--- src/rtl/axi_demo_lite_responder.sv ---
// AXI4-Lite subordinate backed by a bank of 32-bit control registers.
// Define AXIDEMO_ADDR_ERR_EN to answer out-of-range accesses with SLVERR.
module axi_demo_lite_responder #(
  parameter int NUM_REGS   = 16,
  parameter int ADDR_WIDTH = 32,
  parameter int DATA_WIDTH = 32,
  parameter int STRB_WIDTH = 4
) (
  input  logic                           clk,
  input  logic                           rst,
  input  logic                           awvalid,
  output logic                           awready,
  input  logic [ADDR_WIDTH-1:0]          awaddr,
  input  logic                           wvalid,
  output logic                           wready,
  input  logic [DATA_WIDTH-1:0]          wdata,
  input  logic [STRB_WIDTH-1:0]          wstrb,
  output logic                           bvalid,
  input  logic                           bready,
  output logic [1:0]                     bresp,
  input  logic                           arvalid,
  output logic                           arready,
  input  logic [ADDR_WIDTH-1:0]          araddr,
  output logic                           rvalid,
  input  logic                           rready,
  output logic [DATA_WIDTH-1:0]          rdata,
  output logic [1:0]                     rresp,
  output logic [NUM_REGS*DATA_WIDTH-1:0] regs_o
);

  localparam int IDXW = $clog2(NUM_REGS);

  typedef enum logic [1:0] {
    IDLE,
    HAVE_AW,
    HAVE_W,
    RESP
  } wrState_e;

  wrState_e state;
  wrState_e nextState;

  logic [DATA_WIDTH-1:0] regFile [NUM_REGS];
  logic [ADDR_WIDTH-1:0] awAddrQ;
  logic [DATA_WIDTH-1:0] wDataQ;
  logic [STRB_WIDTH-1:0] wStrbQ;

  logic                  awHs;
  logic                  wHs;
  logic                  arHs;
  logic                  commit;
  logic [ADDR_WIDTH-1:0] cAddr;
  logic [DATA_WIDTH-1:0] cData;
  logic [STRB_WIDTH-1:0] cStrb;
  logic [IDXW-1:0]       cIdx;
  logic [IDXW-1:0]       rIdx;
  logic                  cOk;
  logic                  rOk;
  logic                  unusedAddr;

  assign awHs = awvalid & awready;
  assign wHs  = wvalid & wready;
  assign arHs = arvalid & arready;

  // The committing beat mixes latched and live channel payloads.
  assign cAddr = (state == HAVE_AW) ? awAddrQ : awaddr;
  assign cData = (state == HAVE_W) ? wDataQ : wdata;
  assign cStrb = (state == HAVE_W) ? wStrbQ : wstrb;
  assign cIdx  = cAddr[IDXW+1:2];
  assign rIdx  = araddr[IDXW+1:2];

`ifdef AXIDEMO_ADDR_ERR_EN
  assign cOk = (cAddr >> (IDXW + 2)) == '0;
  assign rOk = (araddr >> (IDXW + 2)) == '0;
`else
  assign cOk = 1'b1;
  assign rOk = 1'b1;
`endif

  assign unusedAddr = ^{cAddr, araddr};

  always_ff @(posedge clk) begin
    if (rst) begin
      state <= IDLE;
    end else begin
      state <= nextState;
    end
  end

  always_comb begin
    nextState = state;
    commit    = 1'b0;
    unique case (state)
      IDLE: begin
        if (awHs && wHs) begin
          nextState = RESP;
          commit    = 1'b1;
        end else if (awHs) begin
          nextState = HAVE_AW;
        end else if (wHs) begin
          nextState = HAVE_W;
        end
      end
      HAVE_AW: begin
        if (wHs) begin
          nextState = RESP;
          commit    = 1'b1;
        end
      end
      HAVE_W: begin
        if (awHs) begin
          nextState = RESP;
          commit    = 1'b1;
        end
      end
      RESP: begin
        if (bready) begin
          nextState = IDLE;
        end
      end
      default: nextState = IDLE;
    endcase
  end

  always_comb begin
    awready = 1'b0;
    wready  = 1'b0;
    bvalid  = 1'b0;
    unique case (state)
      IDLE: begin
        awready = !rst;
        wready  = !rst;
      end
      HAVE_AW: wready  = !rst;
      HAVE_W:  awready = !rst;
      RESP:    bvalid  = 1'b1;
      default: bvalid  = 1'b0;
    endcase
  end

  assign arready = !rst && !rvalid;

  always_ff @(posedge clk) begin
    if (rst) begin
      awAddrQ <= '0;
      wDataQ  <= '0;
      wStrbQ  <= '0;
    end else begin
      if (awHs) begin
        awAddrQ <= awaddr;
      end
      if (wHs) begin
        wDataQ <= wdata;
        wStrbQ <= wstrb;
      end
    end
  end

  always_ff @(posedge clk) begin
    if (rst) begin
      for (int k = 0; k < NUM_REGS; k++) begin
        regFile[k] <= '0;
      end
      bresp <= 2'b00;
    end else if (commit) begin
      bresp <= cOk ? 2'b00 : 2'b10;
      if (cOk) begin
        for (int b = 0; b < STRB_WIDTH; b++) begin
          if (cStrb[b]) begin
            regFile[cIdx][8*b +: 8] <= cData[8*b +: 8];
          end
        end
      end
    end
  end

  // Reads sample the bank before any same-edge write lands.
  always_ff @(posedge clk) begin
    if (rst) begin
      rvalid <= 1'b0;
      rdata  <= '0;
      rresp  <= 2'b00;
    end else if (arHs) begin
      rvalid <= 1'b1;
      rdata  <= rOk ? regFile[rIdx] : '0;
      rresp  <= rOk ? 2'b00 : 2'b10;
    end else if (rvalid && rready) begin
      rvalid <= 1'b0;
    end
  end

  for (genvar k = 0; k < NUM_REGS; k++) begin : g_regs
    assign regs_o[k*DATA_WIDTH +: DATA_WIDTH] = regFile[k];
  end

endmodule

--- config.mk ---
export PLATFORM = asap7
export DESIGN_NAME = axi_demo_lite_responder
export DESIGN_NICKNAME = d
export VERILOG_FILES = /design/src/rtl/axi_demo_lite_responder.sv
export SDC_FILE = /design/constraint.sdc
export NUM_CORES = 1
export LEC_CHECK = 0
export ABC_AREA = 1
export BUFFER_PORTS_ARGS = -buffer_cell BUFx4_ASAP7_75t_R
export CAP_MARGIN = 0
export CORE_ASPECT_RATIO = 2
export CORE_MARGIN = 0.5
export CORE_UTILIZATION = 35
export CORNER = TC
export CTS_CLUSTER_SIZE = 12
export DETAILED_ROUTE_END_ITERATION = 8
export GPL_TIMING_DRIVEN = 0
export PLACE_DENSITY = 0.59
export SLEW_MARGIN = 5
export SYNTH_ARGS = -nofsm -noshare
export SYNTH_HDL_FRONTEND = slang
export SYNTH_SLANG_ARGS = --single-unit
export TNS_END_PERCENT = 50
--- constraint.sdc ---
# times in ps, capacitances in fF
create_clock -name clk -period 400 [get_ports clk]
set_input_delay 40 -clock clk [delete_from_list [all_inputs] [get_ports clk]]
set_output_delay 40 -clock clk [all_outputs]
set_load 5 [all_outputs]
### Yosys cells after proc, flatten, opt, wreduce, memory -nomap -nowiden

Memories as Yosys holds them, arrays and structs flattened. A register that Yosys moved wholly into a read port is not among the register bits.
Cells that the tools add are included.

| word-level totals | value |
|---|---|
| bits in registers | 45 |
| RAM bits | 512 |
| input port bits | 107 |
| output and inout port bits | 553 |
| word-level logic and storage cells | 67 |
| memories kept | 1 |

Memory list:

| name | words | width | rd ports | clocked after memory_dff | wr ports | RTL line | source |
|---|---|---|---|---|---|---|---|
| regFile | 16 | 32 | 17 | 1 | 16 | 43 | `logic [DATA_WIDTH-1:0] regFile [NUM_REGS];` |

| cells by class | value |
|---|---|
| eq/ne operators | 7 |
| multiplexer cells | 40 |
| bitwise logic cells | 3 |
| reductions and logical operators | 11 |

Operators by type and width:

| cell | count |
|---|---|
| $mux 32 | 2 |
| $reduce_or 32->1 | 1 |
| $mux 1 | 26 |
| $mux 2 | 6 |
| $mux 4 | 3 |
| $pmux 2 s4 | 1 |
| $mux 6 | 1 |
| $ne 2x2->1 const B | 3 |
| $eq 2x2->1 const B | 2 |
| $ne 4x4->1 const B | 1 |
| $reduce_and 4->1 | 1 |
| $reduce_or 2->1 | 2 |
| $and 1x1->1 | 3 |
| $logic_and 1x1->1 | 3 |
| $pmux 1 s3 | 1 |
| $eq 2x1->1 const B | 1 |
| $logic_not 1->1 | 2 |
| $logic_not 2->1 | 1 |
| $reduce_bool 2->1 | 1 |

### Longest topological paths before layout

Gate-level depths: netlist (run 1).

| depth | value |
|---|---|
| word-level depth | 12 |
| mapped depth | 11 |
| depth with buffers taken out | 7 |

### Worst setup path after synthesis (run 1)

No wires, ideal clock.

| timing | value |
|---|---|
| path type | reg-to-reg |
| from | reg state[0] |
| to | mem regFile[13][16] |
| setup time | 8.2 ps |
| arrival | 312.8 ps |
| required time | 391.8 ps |
| setup slack | 78.9 ps |
| stages on the path, launching flop included | 9 |
| path buffers | 1 |
| clock period less this slack | 321.1 ps |
| cells stage by stage | DFFHQNx1 -> INVx5 -> NOR2x2 -> NAND2x2 -> AOI21x1 -> OAI21x1 -> BUFx12f -> OAI21x1 -> OAI21x1 |

RTL lines:

| item | RTL line | source |
|---|---|---|
| from (decl) | 40 | `wrState_e state;` |
| from (signal assigned) | 86 | `state <= nextState;` |
| to (decl) | 43 |  |

==> results of run 1 <==
## layout by cell type, fill, tap and decap left out, types with 4 or more instances in the layout
cell type | netlist | layout
OAI21x1 | 671 | 671
BUFx4 | 11 | 606
DFFHQNx1 | 587 | 586
INVx1 | 558 | 558
NAND3x1 | 516 | 515
BUFx2 | 189 | 289
AO21x1 | 239 | 239
AOI21x1 | 231 | 231
OA21x2 | 228 | 228
NAND2x1 | 185 | 185
BUFx3 | 102 | 105
NOR2x1 | 69 | 69
BUFx24 | 0 | 52
NOR3x1 | 36 | 36
NOR2x2 | 15 | 15
NAND2x2 | 15 | 15
BUFx12f | 10 | 10
BUFx5 | 6 | 6
BUFx16f | 0 | 5
AND2x2 | 4 | 4
TIELOx1 | 1 | 4
## critical path, stage by stage, from the launching register on
cell	delay [ps]
DFFHQNx2	76
BUFx3	42
OAI21x1	22
OAI21x1	33
NAND2x2	40
NOR2x1	51
BUFx3	55
NAND3x1	28
OAI21x1	14
## synth_stat cells (2+ instances only)
cell type / count / area (sq um)
AND2x2: 4 / 0.3499
AND3x1: 3 / 0.2624
AO21x1: 239 / 20.91
AOI21x1: 231 / 26.94
BUFx12f: 10 / 2.624
BUFx2: 189 / 13.78
BUFx3: 102 / 8.923
BUFx4: 11 / 1.123
BUFx5: 6 / 0.6998
BUFx6f: 2 / 0.2916
DFFHQNx1: 587 / 171.2
INVx1: 558 / 24.41
NAND2x1: 185 / 16.18
NAND2x2: 15 / 2.187
NAND3x1: 516 / 82.76
NOR2x1: 69 / 6.036
NOR2x2: 15 / 2.187
NOR3x1: 36 / 5.774
OA21x2: 228 / 23.27
OAI21x1: 671 / 78.27
## sequential cells by signal, indices dropped and copies added (netlist names)
name     cells
rdata       32
wDataQ      32
regFile    512
state        2
wStrbQ       4
rvalid       1
awAddrQ      4
## cells by family after synthesis
group	count (synthesis)	synth area share (%)
DFF	587	35.01
and+or+nand+nor	843	23.67
AOI/OAI and AO/OA	1371	30.61
buffers and inverters	882	10.69
other	1	0.008947
## worst paths after layout
| kind | end | slack [ps] | startpoint | cells past startpoint |
|---|---|---|---|---|
| setup / recovery | regFile[1][27] | 5 | state[0] | 8 |
| hold / removal | awAddrQ[2] | 10 | rst | 5 |
| setup reg to reg | regFile[1][27] | 5 | state[0] | 8 |
| hold reg to reg | regFile[11][11] | 52 | regFile[11][11] | 1 |
## metal layers
metal  vias up  GRT usage, %  part of all wire, %
M7           -             0                    0
M6           0             0                    0
M5           0         3.632                  3.8
M4         446         3.948                  8.5
M3        2375         34.50                   54
M2       21970         29.81                   34
M1       13600             -                    -
## cell type report
class	count	share of cell area, %
multi-input combinational	2214	44.55
sequential	587	28.72
timing repair buffer	697	11.44
buffer	321	4.631
inverter	561	4.149
clock buffer	58	4.097
tap	488	2.388
tie	4	0.02935
## timing repair
| action | 4_1_cts | 5_1_grt |
|---|---|---|
| endpoints found under the hold margin | 45 | 0 |
| hold buffers | 102 | 0 |
| endpoints found under the setup margin | 10 | 31 |
| gates resized for setup | 3 | 2 |
## power groups by stage
stage	logic (mW)	clock network, mW	registers, mW
finish	0.826	2.09	1.82
global route	0.845	2.15	1.82
floorplan	0.604	0	1.86
CTS	0.820	2.09	1.82
global placement	0.798	0	1.87
detailed placement	0.801	0	1.87
==> flow_metrics.py, run 1 <==
metrics = {
    "finish": {
        "seq_area_sq_um": 171.2,
        "syn_to_final_growth_pct": 21.91,
        "stdcell_area_sq_um": 596.0,
        "multi_input_area_sq_um": 265.5,
        "n_fill_cell": 7156,
        "instances_no_fill": 4930,
        "final_nets": 4547,
        "fin_util_pct": 42.96,
        "drive_above_1_share_pct": 30.26,
        "n_antenna_cell": 0,
    },
    "timing": {
        "worstMarginPinSlew_ps": 143.8,
        "fmax_ghz": 2.533,
        "drv_slew": 0,
        "hold_viol": 0,
        "grt_setup_unrepaired": "no",
        "skew_ps": 12.81,
        "finalSetupViolations": 0,
        "finalSetupTns_ps": 0,
        "period_minus_slack_ps": 394.7,
        "hold_slack_ps": 9.905,
        "fin_ws_ps": 5.272,
        "slew_headroom_pct": 55.07,
        "final.period_utilization_pct": 98.68,
    },
    "grt": {
        "gr-usage-all-layers_pct": 14.96,
        "grt_pass1_vias": 33650,
        "grt_pass1_wl_microns": 25330,
        "globalRouteOverflowTotal": 0,
        "grt_max_degree": 14,
    },
    "drt": {
        "first_pass_iters": 4,
        "wl_m4_microns": 1604,
        "drt_iter0_markers": 538,
        "wire_per_inst_microns": 3.838,
        "num_vias": 38390,
        "drc_errors": 0,
        "drt_wl_total_microns": 18920,
        "vias_per_cell": 7.788,
        "wl_m2_microns": 6392,
        "ant_nets": 0,
        "wl_m3_microns": 10210,
    },
    "clock_network": {
        "clk_latency_ps": 96,
        "cts_buffer_depth": 3,
        "clk_pin_slew_worst_paths_ps": 13,
        "clock-sinks": 587,
        "htree_levels": 2,
        "cts_made_buffers": 54,
        "root_buffer": "BUFx16f",
        "cts_setup_buffers": 0,
        "cts_tree": "built",
    },
    "placed_design": {
        "place_ws_ps": 11.96,
        "placedCellCount": 4770,
        "gp_congestion": 0.6387,
        "dp_hpwl_microns": 15950,
        "postPlaceCellArea_sq_um": 564.0,
        "port_buffers": 595,
    },
    "worst_setup_path": {
        "worstSetupPathType": "reg2reg",
        "crit_required_ps": 480,
        "critPathLaunchType": "register",
        "arrival_ps": 475,
        "cp-end-kind": "register",
        "worstPathMaxFanout": 10,
    },
    "synth": {
        "synth-seq-cells": 587,
        "yosys.cell_types.count": 27,
        "synth.avg_cell_area_sq_um": 0.1327,
        "yosysWarningCount": 1,
        "synth_flop_cell": "DFFHQNx1",
        "syn_area_sq_um": 488.9,
        "postSynthCellCount": 3684,
        "ys_seq_area_share_pct": 35.01,
        "async_flop_share_pct": 0,
    },
    "run": {
        "drv_cap": 0,
    },
    "pwr": {
        "leakagePower_nw": 587.4,
        "p_clk_share_pct": 44.2,
        "total_power_mw": 4.738,
        "swShare_pct": 27.79,
        "p_int_mw": 3.421,
        "p_switching_mw": 1.317,
        "comb_power_share_pct": 17.4,
        "power_frac_seq_pct": 38.4,
        "power_density_mw_per_mm2": 7950,
        "ir_drop_uv": 4335,
    },
    "floorplanning": {
        "ioPinCount": 660,
        "dieArea_sq_mm": 0.001477,
        "core.rowCount": 195,
        "die_h_microns": 53.85,
        "dieWidth_microns": 27.43,
        "core-area_sq_mm": 0.001387,
        "initial_utilization_pct": 35.24,
    },
    "worst_hold_path": {
        "hold_class": "in2reg",
    },
    "status": {
        "outcome": "complete, no violations",
    },
}
(Power assumes the default switching activity.)
==> run 2, diff against run 1 <==
Settings changed: CELL_PAD_IN_SITES_DETAIL_PLACEMENT set to 0, CELL_PAD_IN_SITES_GLOBAL_PLACEMENT set to 1, GPL_TIMING_DRIVEN 0 to not set, PLACE_DENSITY 0.59 to 0.7.
==> run 2 against run 1 <==
Cell count is 2.8% lower; clock power about the same; total power decreased by 1.7%; worst setup slack better by 6.1 ps; maximum frequency increased by 1.6%; die area stayed put; largest cell class unchanged; largest power group unchanged; highest routed layer unchanged.
==> flow_metrics.py, run 2 (same netlist as run 1, synthesis figures left out) <==
metrics = {
    "status": {
        "outcome": "complete, no violations",
    },
    "placed_design": {
        "postPlaceCellArea_sq_um": 557.9,
        "place_ws_ps": 19.54,
        "gp_congestion": 0.5809,
        "dp_hpwl_microns": 12060,
        "port_buffers": 599,
    },
    "grt": {
        "globalRouteOverflowTotal": 0,
        "grt_pass1_wl_microns": 21860,
        "gr-usage-all-layers_pct": 12.31,
        "grt_pass1_vias": 32500,
        "grt_max_degree": 76,
    },
    "finish": {
        "reg_top3": "regFile: 512 flops, rdata: 32 flops, wDataQ: 32 flops",
        "final_common_cell": "OAI21x1",
        "multi_input_area_sq_um": 265.4,
        "seq_area_sq_um": 171.2,
        "syn_to_final_growth_pct": 20.51,
        "stdcell_area_sq_um": 589.2,
        "drive_above_1_share_pct": 28.10,
        "final_cell_mix": "OAI21x1 (671), BUFx4 (598), DFFHQNx1 (586), INVx1 (553), NAND3x1 (516)",
        "largest_reg_flops": 512,
        "final_nets": 4408,
        "n_fill_cell": 6967,
        "n_antenna_cell": 0,
        "regMostFlops": "regFile",
    },
    "worst_setup_path": {
        "crit_chain": "INVx5 > NAND2x2 > OAI21x1 > NOR2x1 > NAND2x1 > OAI21x1 > OAI21x1",
        "arrival_ps": 455,
        "cp.buffers_inverters": 1,
        "worstPathMaxFanout": 8,
        "crit_slowest_cell": "DFFHQNx1",
        "crit_path_frequent_cell": "OAI21x1",
        "cp-end-kind": "register",
        "crit_required_ps": 466,
        "critPathLaunchType": "register",
        "worstSetupPathType": "reg2reg",
        "cp_top_family": "compound AO/OA/AOI/OAI gates",
        "slowest_delay_ps": 75,
    },
    "drt": {
        "vias_per_cell": 7.518,
        "num_vias": 36020,
        "first_pass_iters": 6,
        "drt_wl_total_microns": 15470,
        "drt_iter0_markers": 483,
        "wire_per_inst_microns": 3.230,
        "ant_nets": 0,
        "drc_errors": 0,
    },
    "clock_network": {
        "cts_buffer_depth": 3,
        "clk_pin_slew_worst_paths_ps": 13,
        "cts_tree": "built",
        "htree_levels": 2,
        "clk_latency_ps": 92,
        "cts_setup_buffers": 0,
        "root_buffer": "BUFx16f",
        "clock-sinks": 587,
        "cts_made_buffers": 54,
    },
    "floorplanning": {
        "core-area_sq_mm": 0.001387,
        "die_h_microns": 53.85,
        "dieWidth_microns": 27.43,
        "initial_utilization_pct": 35.24,
        "core.rowCount": 195,
        "ioPinCount": 660,
        "dieArea_sq_mm": 0.001477,
    },
    "timing": {
        "finalSetupTns_ps": 0,
        "fmax_ghz": 2.573,
        "grt_setup_unrepaired": "no",
        "hold_slack_ps": 13.28,
        "fin_ws_ps": 11.34,
        "slew_headroom_pct": 20.31,
        "period_minus_slack_ps": 388.7,
        "hold_viol": 0,
        "finalSetupViolations": 0,
        "skew_ps": 11.52,
        "worstMarginPinSlew_ps": 255.0,
        "final.period_utilization_pct": 97.16,
        "drv_slew": 0,
    },
    "pwr": {
        "leakagePower_nw": 585.7,
        "ir_drop_uv": 4082,
        "power_density_mw_per_mm2": 7910,
    },
    "run": {
        "drv_cap": 0,
    },
    "worst_hold_path": {
        "hold_class": "in2reg",
    },
}
run 2: layout make-up:
type	instances	area share, %
repair buffers	879	15.09
inverters	561	4.224
flip-flops and latches	587	29.06
multi-input cells	2214	45.04
clock buffers	58	4.145
well taps	488	2.415
tie cells	4	0.02970
run 2: layer usage:
metal  up-vias  GRT usage [%]  wire [microns]  share of wire (%)
M3        2005          26.35            7853                 51
M4         332          2.544            1161                7.5
M6           0              0               0                  0
M7           -              0               0                  0
M1       13330              -               -                  -
M5           0          2.025             370                2.4
M2       20360          28.59            6088                 39
run 2: what timing repair did:
item / 4_1_cts / 5_1_grt
resized for setup: 0 / 1
hold endpoints to repair: 44 / 0
hold buffers: 94 / 0
setup endpoints to repair: 0 / 92
run 2: power breakdown:
| part | switching [mW] | internal [mW] |
|---|---|---|
| combinational | 0.533 | 0.239 |
| sequential | 0.0257 | 1.80 |
| clock | 0.687 | 1.38 |
| total | 1.25 | 3.41 |
run 2: worst register-to-register path, stage delays in order, from the launching register on:
cell      delay [ps]
DFFHQNx1          75
INVx5             27
NAND2x2           24
OAI21x1           43
NOR2x1            47
NAND2x1           48
OAI21x1           56
OAI21x1           43
run 2: final timing paths:
check	from	endpoint	slack [ps]	depth (start not counted)
max	state[0]	regFile[2][6]	11	7
min	wdata[4]	wDataQ[4]	13	4
max reg2reg	state[0]	regFile[2][6]	11	7
min reg2reg	regFile[15][29]	regFile[15][29]	52	1
run 2: through the flow:
stage | utilization [%] | instances | power (mW)
floorplan | - | 3687 | 2.468
global placement | 40.21 | 4639 | 2.623
detailed placement | 40.21 | 4639 | 2.626
CTS | 42.46 | 4791 | 4.679
global route | 42.46 | 4791 | 4.757
finish | 42.46 | 4791 | 4.660
==> run 3, diff against run 2 <==
Settings changed: SLEW_MARGIN 5 to 30.
Clock period 400 ps to 440 ps, I/O delays scaled along.
==> run 3 against run 2 <==
First-iteration DRC count rose by 3.1%; design area decreased by 0.57%; flip-flop and latch count unchanged; wire length up 0.28%; critical endpoint is now regFile[1][28].
==> flow_metrics.py, run 3 (same netlist as run 1, synthesis figures left out) <==
metrics = {
    "worst_hold_path": {
        "whs_endpoint": "awAddrQ[3]",
        "worstHoldPathCells": 4,
        "hold_class": "in2reg",
        "worstHoldStart": "rst",
    },
    "drt": {
        "drt_iter0_markers": 498,
        "wl_m4_microns": 1191,
        "num_vias": 36420,
        "wl_m2_microns": 6104,
        "drc_errors": 0,
        "ant_nets": 0,
        "wl_m3_microns": 7846,
        "drt_wl_total_microns": 15520,
        "first_pass_iters": 6,
        "vias_per_cell": 7.654,
        "wire_per_inst_microns": 3.261,
    },
    "timing": {
        "drv_slew": 0,
        "fin_ws_ps": 29.35,
        "fmax_ghz": 2.435,
        "period_minus_slack_ps": 410.6,
        "slew_headroom_pct": 33.43,
        "finalSetupTns_ps": 0,
        "finalSetupViolations": 0,
        "hold_slack_ps": 7.927,
        "grt_setup_unrepaired": "no",
        "final.period_utilization_pct": 93.33,
        "hold_viol": 0,
        "worstMarginPinSlew_ps": 213.0,
        "skew_ps": 11.77,
    },
    "worst_setup_path": {
        "slowest_delay_ps": 80,
        "cp-end-kind": "register",
        "worstPathMaxFanout": 28,
        "r2r_slack_ps": 29,
        "critPathLaunchType": "register",
        "cp.buffers_inverters": 2,
        "crit_slowest_cell": "DFFHQNx1",
        "crit_start": "state[0]",
        "crit_chain": "BUFx3 > AND3x1 > OAI21x1 > NOR2x1 > BUFx10 > NAND3x1 > OAI21x1",
        "crit_required_ps": 517,
        "rr_worst_depth": 7,
        "cp_top_family": "simple AND/OR/NAND/NOR gates",
        "rr_startpoint": "state[0]",
        "arrival_ps": 488,
        "crit_path_frequent_cell": "OAI21x1",
        "reg2reg_to": "regFile[1][28]",
        "worstSetupPathType": "reg2reg",
    },
    "finish": {
        "final_cell_mix": "OAI21x1 (671), BUFx4 (598), DFFHQNx1 (587), INVx1 (553), NAND3x1 (516)",
        "largest_reg_flops": 512,
        "final_common_cell": "OAI21x1",
        "drive_above_1_share_pct": 27.53,
        "reg_top3": "regFile: 512 flops, rdata: 32 flops, wDataQ: 32 flops",
        "n_fill_cell": 7034,
        "n_antenna_cell": 0,
        "fin_util_pct": 42.22,
        "multi_input_area_sq_um": 265.4,
        "stdcell_area_sq_um": 585.8,
        "seq_area_sq_um": 171.2,
        "syn_to_final_growth_pct": 19.83,
        "final_nets": 4376,
        "instances_no_fill": 4759,
        "regMostFlops": "regFile",
    },
    "clock_network": {
        "clk_pin_slew_worst_paths_ps": 15,
        "clock-sinks": 587,
        "ctsResizeCount": 0,
        "cts_buffer_depth": 3,
        "root_buffer": "BUFx16f",
        "clk_latency_ps": 94,
        "htree_levels": 2,
        "cts_tree": "built",
        "cts_made_buffers": 54,
    },
    "grt": {
        "grt_max_degree": 101,
        "gr-usage-all-layers_pct": 12.34,
        "grt_pass1_wl_microns": 21930,
        "grt_pass1_vias": 32380,
        "globalRouteOverflowTotal": 0,
    },
    "placed_design": {
        "dp_hpwl_microns": 12010,
        "gp_congestion": 0.5803,
        "placedCellCount": 4618,
        "place_ws_ps": 49.66,
        "port_buffers": 599,
        "postPlaceCellArea_sq_um": 555.0,
    },
    "run": {
        "drv_cap": 0,
    },
    "floorplanning": {
        "die_h_microns": 53.85,
        "dieArea_sq_mm": 0.001477,
        "core-area_sq_mm": 0.001387,
        "initial_utilization_pct": 35.24,
        "dieWidth_microns": 27.43,
        "ioPinCount": 660,
        "core.rowCount": 195,
    },
    "status": {
        "outcome": "complete, no violations",
    },
    "pwr": {
        "total_power_mw": 4.228,
        "leakagePower_nw": 579.7,
        "power_density_mw_per_mm2": 7217,
        "ir_drop_uv": 3865,
    },
}
## run 3: how the worst max path moves through the flow
stage                     endpoint  slack (ps)  cells past startpoint
floorplan           regFile[0][10]         119                      8
global placement    regFile[1][28]          52                      7
detailed placement  regFile[0][25]          50                      7
CTS                 regFile[1][28]          42                      7
global route        regFile[1][28]          19                      7
finish              regFile[1][28]          29                      7
## run 3: timing repair
item / 4_1_cts / 5_1_grt
hold buffers: 82 / 0
setup buffers: 0 / 0
endpoints found under the hold margin: 43 / 0
## run 3: per-layer routing
metal	up-vias	share of wire, %	global-route usage [%]
M1	13260	-	-
M2	20740	39	28.73
M3	2064	51	26.28
M4	362	7.7	2.668
M5	0	2.4	2.017
M6	0	0	0
M7	-	0	0
## run 3: report_power, final
group          switching (mW)  internal, mW  leakage, nW
logic                   0.483         0.208          411
clock network           0.627          1.25         39.9
registers              0.0231          1.63          129
## run 3: tightest hold or removal path, stage by stage
cell and delay [ps]:
BUFx4 24, NOR2x2 13, NAND2x2 19, AOI21x1 12
## run 3: cell type report
type / count / area share (%)
timing repair buffer: 847 / 14.60
sequential: 587 / 29.22
tap: 488 / 2.429
clock buffer: 58 / 4.169
inverter: 561 / 4.248
multi-input combinational: 2214 / 45.30
tie: 4 / 0.02987
